[config.mk]
export PLATFORM = ihp-sg13g2
export DESIGN_NAME = btn_conditioner_flat
export DESIGN_NICKNAME = d
export VERILOG_FILES = /design/src/rtl/btn_conditioner_pkg.sv /design/src/rtl/btn_conditioner_if.sv /design/src/rtl/btn_channel.sv /design/src/rtl/btn_conditioner.sv /design/src/flat_wrapper.sv
export SDC_FILE = /design/constraint.sdc
export NUM_CORES = 1
export LEC_CHECK = 0
export BUFFER_PORTS_ARGS = -buffer_cell sg13g2_buf_2
export CORE_MARGIN = 20
export CORE_UTILIZATION = 50
export DETAILED_ROUTE_END_ITERATION = 8
export GPL_TIMING_DRIVEN = 0
export PLACE_DENSITY = 0.83
export SLEW_MARGIN = 15
export SYNTH_ARGS = -nofsm -noshare
export SYNTH_HDL_FRONTEND = slang
export SYNTH_SLANG_ARGS = --single-unit
export TNS_END_PERCENT = 30
[constraint.sdc]
create_clock -name clk -period 1.35 [get_ports clk]
set_input_delay 0.405 -clock clk [delete_from_list [all_inputs] [get_ports clk]]
set_output_delay 0.405 -clock clk [all_outputs]
set_load 0.05 [all_outputs]
[src/rtl/btn_conditioner_pkg.sv]
// btn_conditioner_pkg
//   Shared definitions for the pushbutton conditioner:
//   - per-channel auto-repeat FSM state encoding
//   - button bit positions inside the 3-bit button vectors
//   - helper for sizing counters so they never wrap
package btn_conditioner_pkg;

    localparam int NUM_BTNS = 3;

    // Bit positions in btn_raw / btn_level / btn_press / ...
    localparam int BTN_D = 0;
    localparam int BTN_S = 1;
    localparam int BTN_U = 2;

    typedef enum logic [1:0] {
        ST_IDLE   = 2'd0,
        ST_HOLD   = 2'd1,
        ST_REPEAT = 2'd2
    } btn_state_t;

    // Bits needed to hold any value in 0..max_val.
    function automatic int cnt_width(input int max_val);
        return (max_val < 2) ? 1 : $clog2(max_val + 1);
    endfunction

    function automatic int max2(input int a, input int b);
        return (a > b) ? a : b;
    endfunction

endpackage

[src/rtl/btn_conditioner_if.sv]
// btn_conditioner_if
//   Groups the button bus between the board-side pins and the game logic.
//   btn_raw     : unsynchronised pushbuttons (bit2 = U, bit1 = S, bit0 = D)
//   btn_level   : debounced state, 1 = held
//   btn_press   : one-cycle pulse on each debounced 0->1
//   btn_release : one-cycle pulse on each debounced 1->0
//   btn_repeat  : one-cycle auto-repeat pulses while held
//   master = side driving btn_raw, slave = the conditioner.
interface btn_conditioner_if
    import btn_conditioner_pkg::*;
();
    logic [NUM_BTNS-1:0] btn_raw;
    logic [NUM_BTNS-1:0] btn_level;
    logic [NUM_BTNS-1:0] btn_press;
    logic [NUM_BTNS-1:0] btn_release;
    logic [NUM_BTNS-1:0] btn_repeat;

    modport master (
        output btn_raw,
        input  btn_level, btn_press, btn_release, btn_repeat
    );

    modport slave (
        input  btn_raw,
        output btn_level, btn_press, btn_release, btn_repeat
    );
endinterface

[src/rtl/btn_channel.sv]
// btn_channel
//   One button: two-flop synchroniser, debounce counter, press/release edge
//   pulses and the IDLE/HOLD/REPEAT auto-repeat FSM.
//   clk   : system clock, rising edge
//   rst   : asynchronous reset, active low
//   raw   : unsynchronised button input
//   level : debounced level, 1 = held
//   press : one-cycle pulse in the first cycle level reads 1
//   rel   : one-cycle pulse in the first cycle level reads 0
//   rpt   : auto-repeat pulse while held
import btn_conditioner_pkg::*;

module btn_channel #(
    parameter int DEBOUNCE_CYCLES = 1000000,
    parameter int REPEAT_DELAY    = 50000000,
    parameter int REPEAT_RATE     = 10000000
) (
    input  logic clk,
    input  logic rst,
    input  logic raw,
    output logic level,
    output logic press,
    output logic rel,
    output logic rpt
);
    localparam int DB_W   = cnt_width(DEBOUNCE_CYCLES - 1);
    localparam int HOLD_W = cnt_width(max2(REPEAT_DELAY, REPEAT_RATE) - 1);

    localparam logic [DB_W-1:0]   DB_LAST    = DB_W'(DEBOUNCE_CYCLES - 1);
    localparam logic [HOLD_W-1:0] DELAY_LAST = HOLD_W'(REPEAT_DELAY - 1);
    localparam logic [HOLD_W-1:0] RATE_LAST  = HOLD_W'(REPEAT_RATE - 1);

    logic              sync1, sync;
    logic [DB_W-1:0]   db_cnt;
    logic [HOLD_W-1:0] hold_cnt;
    btn_state_t        state;
    logic              db_done;

    // Level flips on this edge: input has disagreed for DEBOUNCE_CYCLES in a row.
    assign db_done = (sync != level) && (db_cnt == DB_LAST);

    always_ff @(posedge clk or negedge rst) begin
        if (!rst) begin
            sync1 <= 1'b0;
            sync  <= 1'b0;
        end else begin
            sync1 <= raw;
            sync  <= sync1;
        end
    end

    // Any agreeing cycle restarts the count, so short glitches never land.
    always_ff @(posedge clk or negedge rst) begin
        if (!rst) begin
            db_cnt <= '0;
            level  <= 1'b0;
            press  <= 1'b0;
            rel    <= 1'b0;
        end else begin
            press <= db_done && !level;
            rel   <= db_done &&  level;
            if (sync == level) begin
                db_cnt <= '0;
            end else if (db_done) begin
                db_cnt <= '0;
                level  <= ~level;
            end else begin
                db_cnt <= db_cnt + 1'b1;
            end
        end
    end

    // A release wins over everything, which also swallows a repeat that
    // would have fired on the same edge.
    always_ff @(posedge clk or negedge rst) begin
        if (!rst) begin
            state    <= ST_IDLE;
            hold_cnt <= '0;
            rpt      <= 1'b0;
        end else begin
            rpt <= 1'b0;
            if (db_done && level) begin
                state    <= ST_IDLE;
                hold_cnt <= '0;
            end else begin
                case (state)
                    ST_IDLE: begin
                        hold_cnt <= '0;
                        if (db_done) state <= ST_HOLD;
                    end
                    ST_HOLD: begin
                        if (hold_cnt == DELAY_LAST) begin
                            state    <= ST_REPEAT;
                            hold_cnt <= '0;
                            rpt      <= 1'b1;
                        end else begin
                            hold_cnt <= hold_cnt + 1'b1;
                        end
                    end
                    ST_REPEAT: begin
                        if (hold_cnt == RATE_LAST) begin
                            hold_cnt <= '0;
                            rpt      <= 1'b1;
                        end else begin
                            hold_cnt <= hold_cnt + 1'b1;
                        end
                    end
                    default: begin
                        state    <= ST_IDLE;
                        hold_cnt <= '0;
                    end
                endcase
            end
        end
    end

endmodule

[src/rtl/btn_conditioner.sv]
// btn_conditioner
//   Three independent pushbutton channels (D, S, U) feeding game logic
//   directly on the system clock; no derived clocks.
//   clk : system clock, rising edge
//   rst : asynchronous reset, active low
//   bus : slave side of the button bus (raw in; level/press/release/repeat out)
import btn_conditioner_pkg::*;

module btn_conditioner #(
    parameter int DEBOUNCE_CYCLES = 1000000,
    parameter int REPEAT_DELAY    = 50000000,
    parameter int REPEAT_RATE     = 10000000
) (
    input  logic                     clk,
    input  logic                     rst,
    btn_conditioner_if.slave         bus
);
    logic [NUM_BTNS-1:0] level_v, press_v, rel_v, rpt_v;

    btn_channel #(
        .DEBOUNCE_CYCLES (DEBOUNCE_CYCLES),
        .REPEAT_DELAY    (REPEAT_DELAY),
        .REPEAT_RATE     (REPEAT_RATE)
    ) u_ch [NUM_BTNS-1:0] (
        .clk   (clk),
        .rst   (rst),
        .raw   (bus.btn_raw),
        .level (level_v),
        .press (press_v),
        .rel   (rel_v),
        .rpt   (rpt_v)
    );

    assign bus.btn_level   = level_v;
    assign bus.btn_press   = press_v;
    assign bus.btn_release = rel_v;
    assign bus.btn_repeat  = rpt_v;

endmodule

[src/flat_wrapper.sv]
// flat-port wrapper written by rule: the top's interface ports become plain ports
module btn_conditioner_flat 
#(
    parameter int DEBOUNCE_CYCLES = 1000000,
    parameter int REPEAT_DELAY    = 50000000,
    parameter int REPEAT_RATE     = 10000000
)
  (clk, rst, bus_btn_raw, bus_btn_level, bus_btn_press, bus_btn_release, bus_btn_repeat);
  btn_conditioner_if bus_i ();
  input  logic clk;
  input  logic rst;
  input wire logic [$bits(bus_i.btn_raw)-1:0] bus_btn_raw;
  output wire logic [$bits(bus_i.btn_level)-1:0] bus_btn_level;
  output wire logic [$bits(bus_i.btn_press)-1:0] bus_btn_press;
  output wire logic [$bits(bus_i.btn_release)-1:0] bus_btn_release;
  output wire logic [$bits(bus_i.btn_repeat)-1:0] bus_btn_repeat;
  assign bus_i.btn_raw = bus_btn_raw;
  assign bus_btn_level = bus_i.btn_level;
  assign bus_btn_press = bus_i.btn_press;
  assign bus_btn_release = bus_i.btn_release;
  assign bus_btn_repeat = bus_i.btn_repeat;
  btn_conditioner #(.DEBOUNCE_CYCLES(DEBOUNCE_CYCLES), .REPEAT_DELAY(REPEAT_DELAY), .REPEAT_RATE(REPEAT_RATE)) u_core (.clk(clk), .rst(rst), .bus(bus_i));
endmodule
==> results of run 1 <==
## worst max-delay path by stage
stage	startpoint	end	slack, ns	cells after the start
after global placement	rst	u_core.u_ch[1].db_cnt[16]$_DFF_PN0_	-1.27	1
after global routing	u_core.u_ch[0].hold_cnt[0]$_DFF_PN0_	u_core.u_ch[0].hold_cnt[20]$_DFF_PN0_	-0.14	8
final	u_core.u_ch[0].hold_cnt[3]$_DFF_PN0_	u_core.u_ch[0].hold_cnt[25]$_DFF_PN0_	-0.05	9
after CTS	u_core.u_ch[0].hold_cnt[0]$_DFF_PN0_	u_core.u_ch[0].hold_cnt[15]$_DFF_PN0_	-0.04	8
after floorplan	u_core.u_ch[2].db_cnt[0]$_DFF_PN0_	u_core.u_ch[2].hold_cnt[4]$_DFF_PN0_	0.06	10
after detailed placement	u_core.u_ch[2].db_cnt[1]$_DFF_PN0_	u_core.u_ch[2].hold_cnt[3]$_DFF_PN0_	-0.46	11
## power groups by stage
stage | Sequential (mW) | Clock (mW) | Combinational, mW
CTS | 6.55 | 5.13 | 0.145
global placement | 6.62 | 0 | 0.111
floorplan | 6.60 | 0 | 0.0408
global route | 6.55 | 5.34 | 0.163
finish | 6.55 | 5.10 | 0.146
detailed placement | 6.59 | 0 | 0.139
## kinds of logic (layout without fill, tap and decap cells)
kind of cell,Yosys count,in the layout,share of synthesized area
AOI/OAI and AO/OA,16,16,0.0118
xor gates and xnor gates,137,137,0.134
buffers and inverters,91,274,0.0504
DFF,162,162,0.536
muxes,3,3,0.00368
and+or+nand+nor,424,424,0.263
## critical path: stages (launching register included)
cell,delay (ns)
dfrbpq_2,0.19
nand4_1,0.18
buf_1,0.11
or4_1,0.23
buf_8,0.10
buf_16,0.07
buf_1,0.08
nor4_2,0.14
xnor2_1,0.09
nor3_1,0.08
## state kept, by name, summed over array words and instances, names as in the netlist
signal and flops:
u_core.u_ch.db_cnt 60, u_core.u_ch.hold_cnt 78, u_core.u_ch.level 3, u_core.u_ch.press 3, u_core.u_ch.rel 3, u_core.u_ch.rpt 3, u_core.u_ch.state 6, u_core.u_ch.sync 3
u_core.u_ch.sync1 3
## routing by layer
layer | vias up | wire length [um] | global-route usage
Metal5 | - | 38 | 0
Metal4 | 2 | 749 | 0.000197
Metal3 | 146 | 9350 | 0.100
Metal2 | 2924 | 14300 | 0.187
Metal1 | 3315 | - | -
## synth_stat cells (4+ instances only)
cell / instances
dfrbpq_1: 162
nor2_1: 119
xnor2_1: 73
nor3_1: 67
xor2_1: 64
nand4_1: 48
nand2_1: 44
nand3_1: 42
buf_1: 34
inv_1: 27
nor4_1: 25
buf_2: 22
and4_1: 18
nor2b_1: 13
nand2b_1: 12
or2_1: 11
and2_1: 7
a21oi_1: 6
a22oi_1: 5
and3_1: 4
buf_4: 4
buf_8: 4
nor4_2: 4
or4_1: 4
## layout by cell type, fill, tap and decap left out, types with 12 or more instances in the layout
master / n
and4_1: 16
nand3_1: 42
buf_1: 128
dfrbpq_1: 138
xor2_1: 64
nor2_1: 114
nor3_1: 54
nor4_1: 12
dfrbpq_2: 24
nand4_1: 48
buf_8: 46
nor3_2: 16
inv_1: 29
buf_2: 47
nor4_2: 17
nand2_1: 41
buf_16: 19
nor2b_1: 12
xnor2_1: 73
## area by class of cell
| type | count | area share |
|---|---|---|
| clock buffers | 49 | 0.0840 |
| multi-input cells | 580 | 0.357 |
| plain buffers | 51 | 0.0300 |
| inverters | 27 | 0.00821 |
| clock inverters | 2 | 0.000608 |
| repair buffers | 145 | 0.0745 |
| flip-flops and latches | 162 | 0.446 |
## stage by stage
| stage | cells | total power, mW |
|---|---|---|
| floorplan | 833 | 6.64 |
| global placement | 849 | 6.73 |
| detailed placement | 896 | 6.73 |
| CTS | 980 | 11.8 |
| global route | 1016 | 12.1 |
| finish | 1016 | 11.8 |
## what timing repair did
| item | CTS | global route |
|---|---|---|
| endpoints found under the setup margin | 91 | 100 |
| resized for setup | 49 | 70 |
| pin swaps | 19 | 41 |
| setup buffers | 39 | 45 |
==> results.sh, run 1 <==
export IMPL_clock_path_buffers=3
export IMPL_cp_end_kind="flop"
export IMPL_fin_tns_setup_ns=-0.326
export IMPL_gp_congestion=0.470
export IMPL_io_buffers=16
export IMPL_hold_worst_slack_ns=0.125
export IMPL_start_util=0.518
export IMPL_ys_seq_area_frac=0.536
export IMPL_seq_area_um2=7980
export IMPL_syn_to_final_growth_pct=21.0
export IMPL_slew_headroom=0.867
export IMPL_fin_crit_sh=1.04
export IMPL_insertion_delay_ns=0.37
export IMPL_slew_viol_final=0
export IMPL_place_area_um2=15300
export IMPL_cts_tree="done"
export IMPL_rsz0062_at_grt="true"
export IMPL_hold_depth=1
export IMPL_ys_flop_type="dfrbpq_1"
export IMPL_worstPathMaxFanout=6
export IMPL_syn_area_per_cell_um2=17.8
export IMPL_vias_per_cell=6.29
export IMPL_drc=0
export IMPL_tightest_slew_ns=0.334
export IMPL_wl_per_cell_um=24.0
export IMPL_ant_nets=0
export IMPL_final_hold_violation_count=0
export IMPL_place_hpwl_um=15600
export IMPL_max_cap_violations=0
export IMPL_syn_num_nets=838
export IMPL_fp_dieW_um=212
export IMPL_vdd_ir_drop_max_mv=17.5
export IMPL_path_class="reg2reg"
export IMPL_power_frac_comb=0.012
export IMPL_antennaDiodeCount=0
export IMPL_place_worst_setup_slack_ns=-0.455
export IMPL_overflow=0
export IMPL_worstPathArrival_ns=1.63
export IMPL_die_area_um2=45000
export IMPL_grt_start_max_net_pins=17
export IMPL_crit_path_start_kind="flop"
export IMPL_layout_nets=1021
export IMPL_cts_made_buffers=49
export IMPL_syn_inst=833
export IMPL_fillers=1346
export IMPL_swShare=0.144
export IMPL_drive_gt1_frac=0.188
export IMPL_power_switching_mw=1.70
export IMPL_reg2reg_setup_slack_ns=-0.05
export IMPL_rr_startpoint="u_core.u_ch[0].hold_cnt[3]$_DFF_PN0_"
export IMPL_timing_rr_end="u_core.u_ch[0].hold_cnt[25]$_DFF_PN0_"
export IMPL_wl_um=24400
export IMPL_synth_cell_types=31
export IMPL_leakage_nw=792
export IMPL_period_needed_ns=1.40
export IMPL_antenna_found_initial=0
export IMPL_utilization=0.627
export IMPL_worstRegToRegCells=9
export IMPL_status="finished, violations left"
export IMPL_die_y_um=212
export IMPL_clock_skew_ns=0.0104
export IMPL_p_int_mw=10.1
export IMPL_synth_top_area_cell="dfrbpq_1"
export IMPL_coreArea_um2=28600
export IMPL_pwr_share_clk=0.432
export IMPL_vias=6387
export IMPL_synth_warnings=1
export IMPL_cts_root_buffer="buf_8"
export IMPL_grt_use_total=0.0693
export IMPL_firstDrtPassIters=5
export IMPL_setup_viol=12
export IMPL_grt_pass1_vias=6216
export IMPL_multiInputGateArea_um2=6390
export IMPL_clkSinkCount=162
export IMPL_grt_first_pass_wirelength_um=37800
export IMPL_holdBufCountCts=0
export IMPL_drtIter0Drc=405
export IMPL_sequentialPowerShare=0.555
export IMPL_cts_max_level=5
export IMPL_synth_top_cell_area_share=0.536
export IMPL_synthTopCellsByArea="dfrbpq_1, xnor2_1, xor2_1"
export IMPL_finish_instance_area_um2=17900
export IMPL_hold_end="u_core.u_ch[2].sync1$_DFF_PN0_"
export IMPL_rows=44
export IMPL_ioPinCount=17
export IMPL_syn_area_um2=14800
export IMPL_clkSlewWorstSetupHoldPaths_ns=0.03
export IMPL_power_density_nw_per_um2=658
export IMPL_fmax_mhz=715
export IMPL_failed_checks="fanout limit, setup timing"
export IMPL_drv_fanout=1
export IMPL_ys_ff_latch=162
export IMPL_setup_ws_ns=-0.0485
export IMPL_tapCellCount=0
export IMPL_hold_start="bus_btn_raw[2]"
export IMPL_min_path_type="in2reg"
export IMPL_cp_data_required_time_ns=1.58
Power figures use the tool's default switching activity.
==> run 2, diff against run 1 <==
--- a/config.mk
+++ b/config.mk
@@ -6,11 +6,13 @@
 export NUM_CORES = 1
 export LEC_CHECK = 0
 export BUFFER_PORTS_ARGS = -buffer_cell sg13g2_buf_2
+export CELL_PAD_IN_SITES_DETAIL_PLACEMENT = 1
+export CELL_PAD_IN_SITES_GLOBAL_PLACEMENT = 1
 export CORE_MARGIN = 20
-export CORE_UTILIZATION = 50
+export CORE_UTILIZATION = 46
 export DETAILED_ROUTE_END_ITERATION = 8
 export GPL_TIMING_DRIVEN = 0
-export PLACE_DENSITY = 0.83
+export PLACE_DENSITY = 0.9
 export SLEW_MARGIN = 15
 export SYNTH_ARGS = -nofsm -noshare
 export SYNTH_HDL_FRONTEND = slang
==> run 2 against run 1 <==
Effect of this change: the flow still finishes with violations (fanout limit, setup timing); wire length grew 42%; via count rose by 12%; sequential cell count stayed put; sequential share of layout area decreased by 0.39 points; die area grew 7.0%; register-to-register slack got worse by 0.04 ns; first-iteration DRC count increased by 50%; sequential power is essentially flat; count of clock-buffer cells in the layout unchanged; critical endpoint is now u_core.u_ch[2].hold_cnt[9]$_DFF_PN0_; maximum frequency fell by 2.6%; power increased by 1.2%; clock skew is 0.021 ns higher.
==> results.sh, run 2 (synthesized netlist as in run 1, its figures left out) <==
export IMPL_status="finished, violations left"
export IMPL_failed_checks="fanout limit, setup timing"
export IMPL_slew_viol_final=0
export IMPL_wl_um=34700
export IMPL_largestRegisters="u_core.u_ch.hold_cnt (78), u_core.u_ch.db_cnt (60), u_core.u_ch.state (6)"
export IMPL_period_needed_ns=1.44
export IMPL_critical_path_cell_chain="buf_4 > and4_2 > and4_1 > buf_1 > nand2_1 > xor2_1 > nor3_1"
export IMPL_io_buffers=16
export IMPL_rsz0062_at_grt="true"
export IMPL_reg2reg_setup_slack_ns=-0.09
export IMPL_coreArea_um2=31100
export IMPL_clkSinkCount=162
export IMPL_place_hpwl_um=17400
export IMPL_final_hold_violation_count=0
export IMPL_final_cell_mix="buf_1, dfrbpq_1, nor2_1, xnor2_1, xor2_1"
export IMPL_rows=46
export IMPL_cp_end_kind="flop"
export IMPL_overflow=0
export IMPL_drv_fanout=1
export IMPL_vdd_ir_drop_max_mv=6.65
export IMPL_syn_to_final_growth_pct=22.3
export IMPL_holdBufCountCts=0
export IMPL_tapCellCount=0
export IMPL_cpPeakStageDelay_ns=0.23
export IMPL_clock_path_buffers=3
export IMPL_vias_per_cell=6.99
export IMPL_start_util=0.475
export IMPL_vias=7154
export IMPL_largest_reg_flops=78
export IMPL_drive_gt1_frac=0.211
export IMPL_cts_made_buffers=49
export IMPL_drc=0
export IMPL_insertion_delay_ns=0.39
export IMPL_leakage_nw=814
export IMPL_fmax_mhz=696
export IMPL_path_class="reg2reg"
export IMPL_worstPathArrival_ns=1.66
export IMPL_clock_skew_ns=0.0317
export IMPL_worstPathMaxFanout=6
export IMPL_layout_nets=1028
export IMPL_drtIter0Drc=609
export IMPL_crit_path_top_delay_cell="and4_2"
export IMPL_grt_pass1_vias=6717
export IMPL_fin_crit_sh=1.06
export IMPL_total_power_mw=11.9
export IMPL_clkSlewWorstSetupHoldPaths_ns=0.03
export IMPL_setup_ws_ns=-0.0865
export IMPL_grt_first_pass_wirelength_um=45000
export IMPL_grt_use_total=0.0783
export IMPL_ant_nets=0
export IMPL_die_area_um2=48100
export IMPL_slew_headroom=0.851
export IMPL_cts_tree="done"
export IMPL_max_cap_violations=0
export IMPL_cts_root_buffer="buf_8"
export IMPL_fp_dieW_um=219
export IMPL_firstDrtPassIters=4
export IMPL_gp_congestion=0.462
export IMPL_antennaDiodeCount=0
export IMPL_top_register="u_core.u_ch.hold_cnt"
export IMPL_grt_start_max_net_pins=17
export IMPL_tightest_slew_ns=0.374
export IMPL_crit_path_start_kind="flop"
export IMPL_die_y_um=219
export IMPL_setup_viol=45
export IMPL_final_common_cell="buf_1"
export IMPL_min_path_type="in2reg"
export IMPL_cp_data_required_time_ns=1.57
export IMPL_fin_tns_setup_ns=-1.89
export IMPL_power_density_nw_per_um2=659
export IMPL_ioPinCount=17
export IMPL_wl_per_cell_um=33.9
export IMPL_antenna_found_initial=0
export IMPL_cts_max_level=5
## run 2: cell types whose count changed in the layout (fill, tap and decap cells not counted), moves of 5 or more
| cell | change |
|---|---|
| dfrbpq_2 | +8 |
| buf_2 | -5 |
| buf_1 | +8 |
| dfrbpq_1 | -8 |
| nor4_1 | -6 |
| nor4_2 | +6 |
## run 2: routing by layer
layer | track usage | routed length, um | up-vias
Metal5 | 0 | 0 | -
Metal3 | 0.105 | 12000 | 306
Metal4 | 0.00211 | 2160 | 0
Metal2 | 0.220 | 20500 | 3526
Metal1 | - | - | 3322
## run 2: final timing paths
check                                                  endpoint  cells after the start                                  from
setup / recovery           u_core.u_ch[2].hold_cnt[9]$_DFF_PN0_                      7  u_core.u_ch[2].hold_cnt[0]$_DFF_PN0_
setup reg to reg           u_core.u_ch[2].hold_cnt[9]$_DFF_PN0_                      7  u_core.u_ch[2].hold_cnt[0]$_DFF_PN0_
hold / removal                   u_core.u_ch[0].sync1$_DFF_PN0_                      1                        bus_btn_raw[0]
hold reg to reg                   u_core.u_ch[1].sync$_DFF_PN0_                      0        u_core.u_ch[1].sync1$_DFF_PN0_
min in group asynchronous    u_core.u_ch[0].db_cnt[8]$_DFF_PN0_                      2                                   rst
max in group asynchronous   u_core.u_ch[1].db_cnt[17]$_DFF_PN0_                      5                                   rst
## run 2: area by class of cell
cell class,instances,area (um2)
Clock buffer,49,1500
Inverter,27,147
Multi-Input combinational cell,580,6510
Buffer,48,544
Clock inverter,2,10.9
Sequential cell,162,7990
Fill cell,1942,13000
Timing Repair Buffer,155,1380
## run 2: timing repair
item / CTS / global route
setup buffers: 39 / 61
resized for setup: 50 / 99
hold endpoints to repair: 0 / 0
endpoints found under the setup margin: 109 / 106
pin swaps: 19 / 44
## run 2: report_power, final
part           internal (mW)  switching (mW)
logic                 0.0410           0.113
registers               6.53          0.0181
clock network           3.52            1.70
total                   10.1            1.84
## run 2: through the flow
stage / std cells / utilization / worst slack (ns) / hold WS [ns] / instance area (um2)
floorplan: 833 / - / 0.0561 / 0.184 / 14800
global placement: 849 / 0.480 / -1.31 / 0.185 / 14900
detailed placement: 894 / 0.491 / -0.525 / 0.186 / 15300
CTS: 975 / 0.552 / -0.0613 / 0.0899 / 17200
global route: 1023 / 0.581 / -0.174 / 0.0465 / 18100
finish: 1023 / 0.581 / -0.0865 / 0.118 / 18100
## run 2: critical path: cells and delay by family, from the launching register on
kind,cells,cell delay [ns]
buf+inv,2,0.27
flops,1,0.20
xor+xnor,1,0.14
simple gates,4,0.67
==> run 3, diff against run 2 <==
--- a/config.mk
+++ b/config.mk
@@ -17,4 +17,3 @@
 export SYNTH_ARGS = -nofsm -noshare
 export SYNTH_HDL_FRONTEND = slang
 export SYNTH_SLANG_ARGS = --single-unit
-export TNS_END_PERCENT = 30
==> run 3 against run 2 <==
Effect of this change: the run still ends with fanout limit, setup timing unresolved; critical path depth grew 1; via count up 2.8%; register-to-register slack got worse by 0.06 ns; global-route usage rose by 0.20 points; clock skew decreased by 0.0078 ns; critical endpoint is now u_core.u_ch[0].hold_cnt[25]$_DFF_PN0_; largest cell class unchanged; largest power group unchanged.
==> results.sh, run 3 (synthesized netlist as in run 1, its figures left out) <==
export IMPL_status="finished, violations left"
export IMPL_failed_checks="fanout limit, setup timing"
export IMPL_hold_start="bus_btn_raw[0]"
export IMPL_rr_startpoint="u_core.u_ch[0].hold_cnt[2]$_DFF_PN0_"
export IMPL_period_needed_ns=1.49
export IMPL_clkSlewWorstSetupHoldPaths_ns=0.03
export IMPL_clock_skew_ns=0.0239
export IMPL_p_int_mw=10.1
export IMPL_place_worst_setup_slack_ns=-0.525
export IMPL_hold_depth=1
export IMPL_cts_tree="done"
export IMPL_setup_ws_ns=-0.143
export IMPL_power_density_nw_per_um2=655
export IMPL_power_frac_comb=0.013
export IMPL_grt_first_pass_wirelength_um=46000
export IMPL_placed_cells=894
export IMPL_largestRegisters="u_core.u_ch.hold_cnt (78), u_core.u_ch.db_cnt (60), u_core.u_ch.state (6)"
export IMPL_final_cell_mix="buf_1, dfrbpq_1, nor2_1, xnor2_1, xor2_1"
export IMPL_power_switching_mw=1.87
export IMPL_final_common_cell="buf_1"
export IMPL_cp_end_kind="flop"
export IMPL_largest_reg_flops=78
export IMPL_top_register="u_core.u_ch.hold_cnt"
export IMPL_vias=7353
export IMPL_overflow=0
export IMPL_clock_path_buffers=3
export IMPL_cp_data_required_time_ns=1.58
export IMPL_insertion_delay_ns=0.38
export IMPL_swShare=0.157
export IMPL_clkSinkCount=162
export IMPL_timing_rr_end="u_core.u_ch[0].hold_cnt[25]$_DFF_PN0_"
export IMPL_slew_headroom=0.870
export IMPL_wl_um=35900
export IMPL_worstRegToRegCells=8
export IMPL_syn_to_final_growth_pct=23.4
export IMPL_layout_nets=1062
export IMPL_die_area_um2=48100
export IMPL_rsz0062_at_grt="true"
export IMPL_grt_use_total=0.0803
export IMPL_min_path_type="in2reg"
export IMPL_ioPinCount=17
export IMPL_seq_area_um2=8010
export IMPL_worstPathMaxFanout=8
export IMPL_path_class="reg2reg"
export IMPL_utilization=0.587
export IMPL_slew_viol_final=0
export IMPL_final_hold_violation_count=0
export IMPL_start_util=0.475
export IMPL_drive_gt1_frac=0.206
export IMPL_firstDrtPassIters=4
export IMPL_wl_per_cell_um=33.9
export IMPL_hold_end="u_core.u_ch[0].sync1$_DFF_PN0_"
export IMPL_vias_per_cell=6.96
export IMPL_fmax_mhz=670
export IMPL_tapCellCount=0
export IMPL_grt_pass1_vias=6742
export IMPL_drv_fanout=1
export IMPL_rows=46
export IMPL_antennaDiodeCount=0
export IMPL_cts_max_level=5
export IMPL_total_power_mw=12.0
export IMPL_finalNonFillerCells=1057
export IMPL_fp_dieW_um=219
export IMPL_grt_start_max_net_pins=17
export IMPL_crit_path_start_kind="flop"
export IMPL_io_buffers=16
export IMPL_pwr_share_clk=0.440
export IMPL_max_cap_violations=0
export IMPL_cts_root_buffer="buf_8"
export IMPL_ant_nets=0
export IMPL_gp_congestion=0.462
export IMPL_die_y_um=219
export IMPL_vdd_ir_drop_max_mv=8.93
export IMPL_coreArea_um2=31100
export IMPL_reg2reg_setup_slack_ns=-0.14
export IMPL_fillers=1958
export IMPL_leakage_nw=796
export IMPL_fin_crit_sh=1.11
export IMPL_cts_made_buffers=49
export IMPL_setup_viol=23
export IMPL_sequentialPowerShare=0.547
export IMPL_multiInputGateArea_um2=6480
export IMPL_tightest_slew_ns=0.326
export IMPL_drtIter0Drc=619
export IMPL_worstPathArrival_ns=1.72
export IMPL_place_hpwl_um=17400
export IMPL_hold_worst_slack_ns=0.115
export IMPL_drc=0
export IMPL_antenna_found_initial=0
==> run 3: cell types whose count changed in the layout (fill, tap and decap cells not counted), sizes merged <==
cell,change
buf,+34
==> run 3: power by group through the flow <==
stage	combinational [mW]	clock, mW	sequential (mW)
2_1_floorplan	0.0408	0	6.60
3_3_place_gp	0.114	0	6.62
3_5_place_dp	0.144	0	6.60
4_1_cts	0.145	5.15	6.55
5_1_grt	0.170	5.52	6.55
6_report	0.155	5.26	6.55
==> run 3: worst max-delay path: stages (launching register included) <==
cell and delay, ns:
dfrbpq_2 0.21, nand4_1 0.14, buf_2 0.13, or4_1 0.19
buf_8 0.10, buf_8 0.08, nor4_2 0.19, xnor2_1 0.13
nor3_1 0.16
==> run 3: layer usage <==
| metal | wire [um] | vias to the layer above | global-route usage |
|---|---|---|---|
| Metal1 | - | 3395 | - |
| Metal2 | 21300 | 3635 | 0.225 |
| Metal3 | 12400 | 323 | 0.108 |
| Metal4 | 2190 | 0 | 0.00285 |
| Metal5 | 0 | - | 0 |
==> run 3: repair_timing <==
action                                  in CTS  in global routing
gates resized for setup                     52                 95
endpoints found under the setup margin     109                108
setup buffers                               45                 97
hold buffers                                 0                  0
pin swaps                                   19                 66
==> run 3: how the worst max path moves through the flow <==
| stage | startpoint | depth (start not counted) | end | slack [ns] |
|---|---|---|---|---|
| 4_1_cts | u_core.u_ch[1].hold_cnt[0]$_DFF_PN0_ | 7 | u_core.u_ch[1].hold_cnt[19]$_DFF_PN0_ | 0.002 |
| 2_1_floorplan | u_core.u_ch[2].db_cnt[0]$_DFF_PN0_ | 10 | u_core.u_ch[2].hold_cnt[4]$_DFF_PN0_ | 0.06 |
| 5_1_grt | u_core.u_ch[0].hold_cnt[2]$_DFF_PN0_ | 9 | u_core.u_ch[0].hold_cnt[18]$_DFF_PN0_ | -0.21 |
| 6_report | u_core.u_ch[0].hold_cnt[2]$_DFF_PN0_ | 8 | u_core.u_ch[0].hold_cnt[25]$_DFF_PN0_ | -0.14 |
| 3_3_place_gp | rst | 1 | u_core.u_ch[1].db_cnt[3]$_DFF_PN0_ | -1.31 |
| 3_5_place_dp | u_core.u_ch[1].db_cnt[0]$_DFF_PN0_ | 11 | u_core.u_ch[1].hold_cnt[18]$_DFF_PN0_ | -0.53 |
==> run 3: stage by stage <==
| step | TNS [ns] | instance area, um2 |
|---|---|---|
| 2_1_floorplan | 0 | 14800 |
| 3_3_place_gp | -206.24 | 14900 |
| 3_5_place_dp | -29.59 | 15300 |
| 4_1_cts | 0 | 17200 |
| 5_1_grt | -7.68 | 18300 |
| 6_report | -1.23 | 18300 |
==> run 3: layout make-up <==
type	count	share of cell area
buffer	43	0.0271
multi-input combinational	580	0.355
clock buffer	49	0.0823
clock inverter	2	0.000596
timing repair buffer	194	0.0885
sequential	162	0.438
inverter	27	0.00805
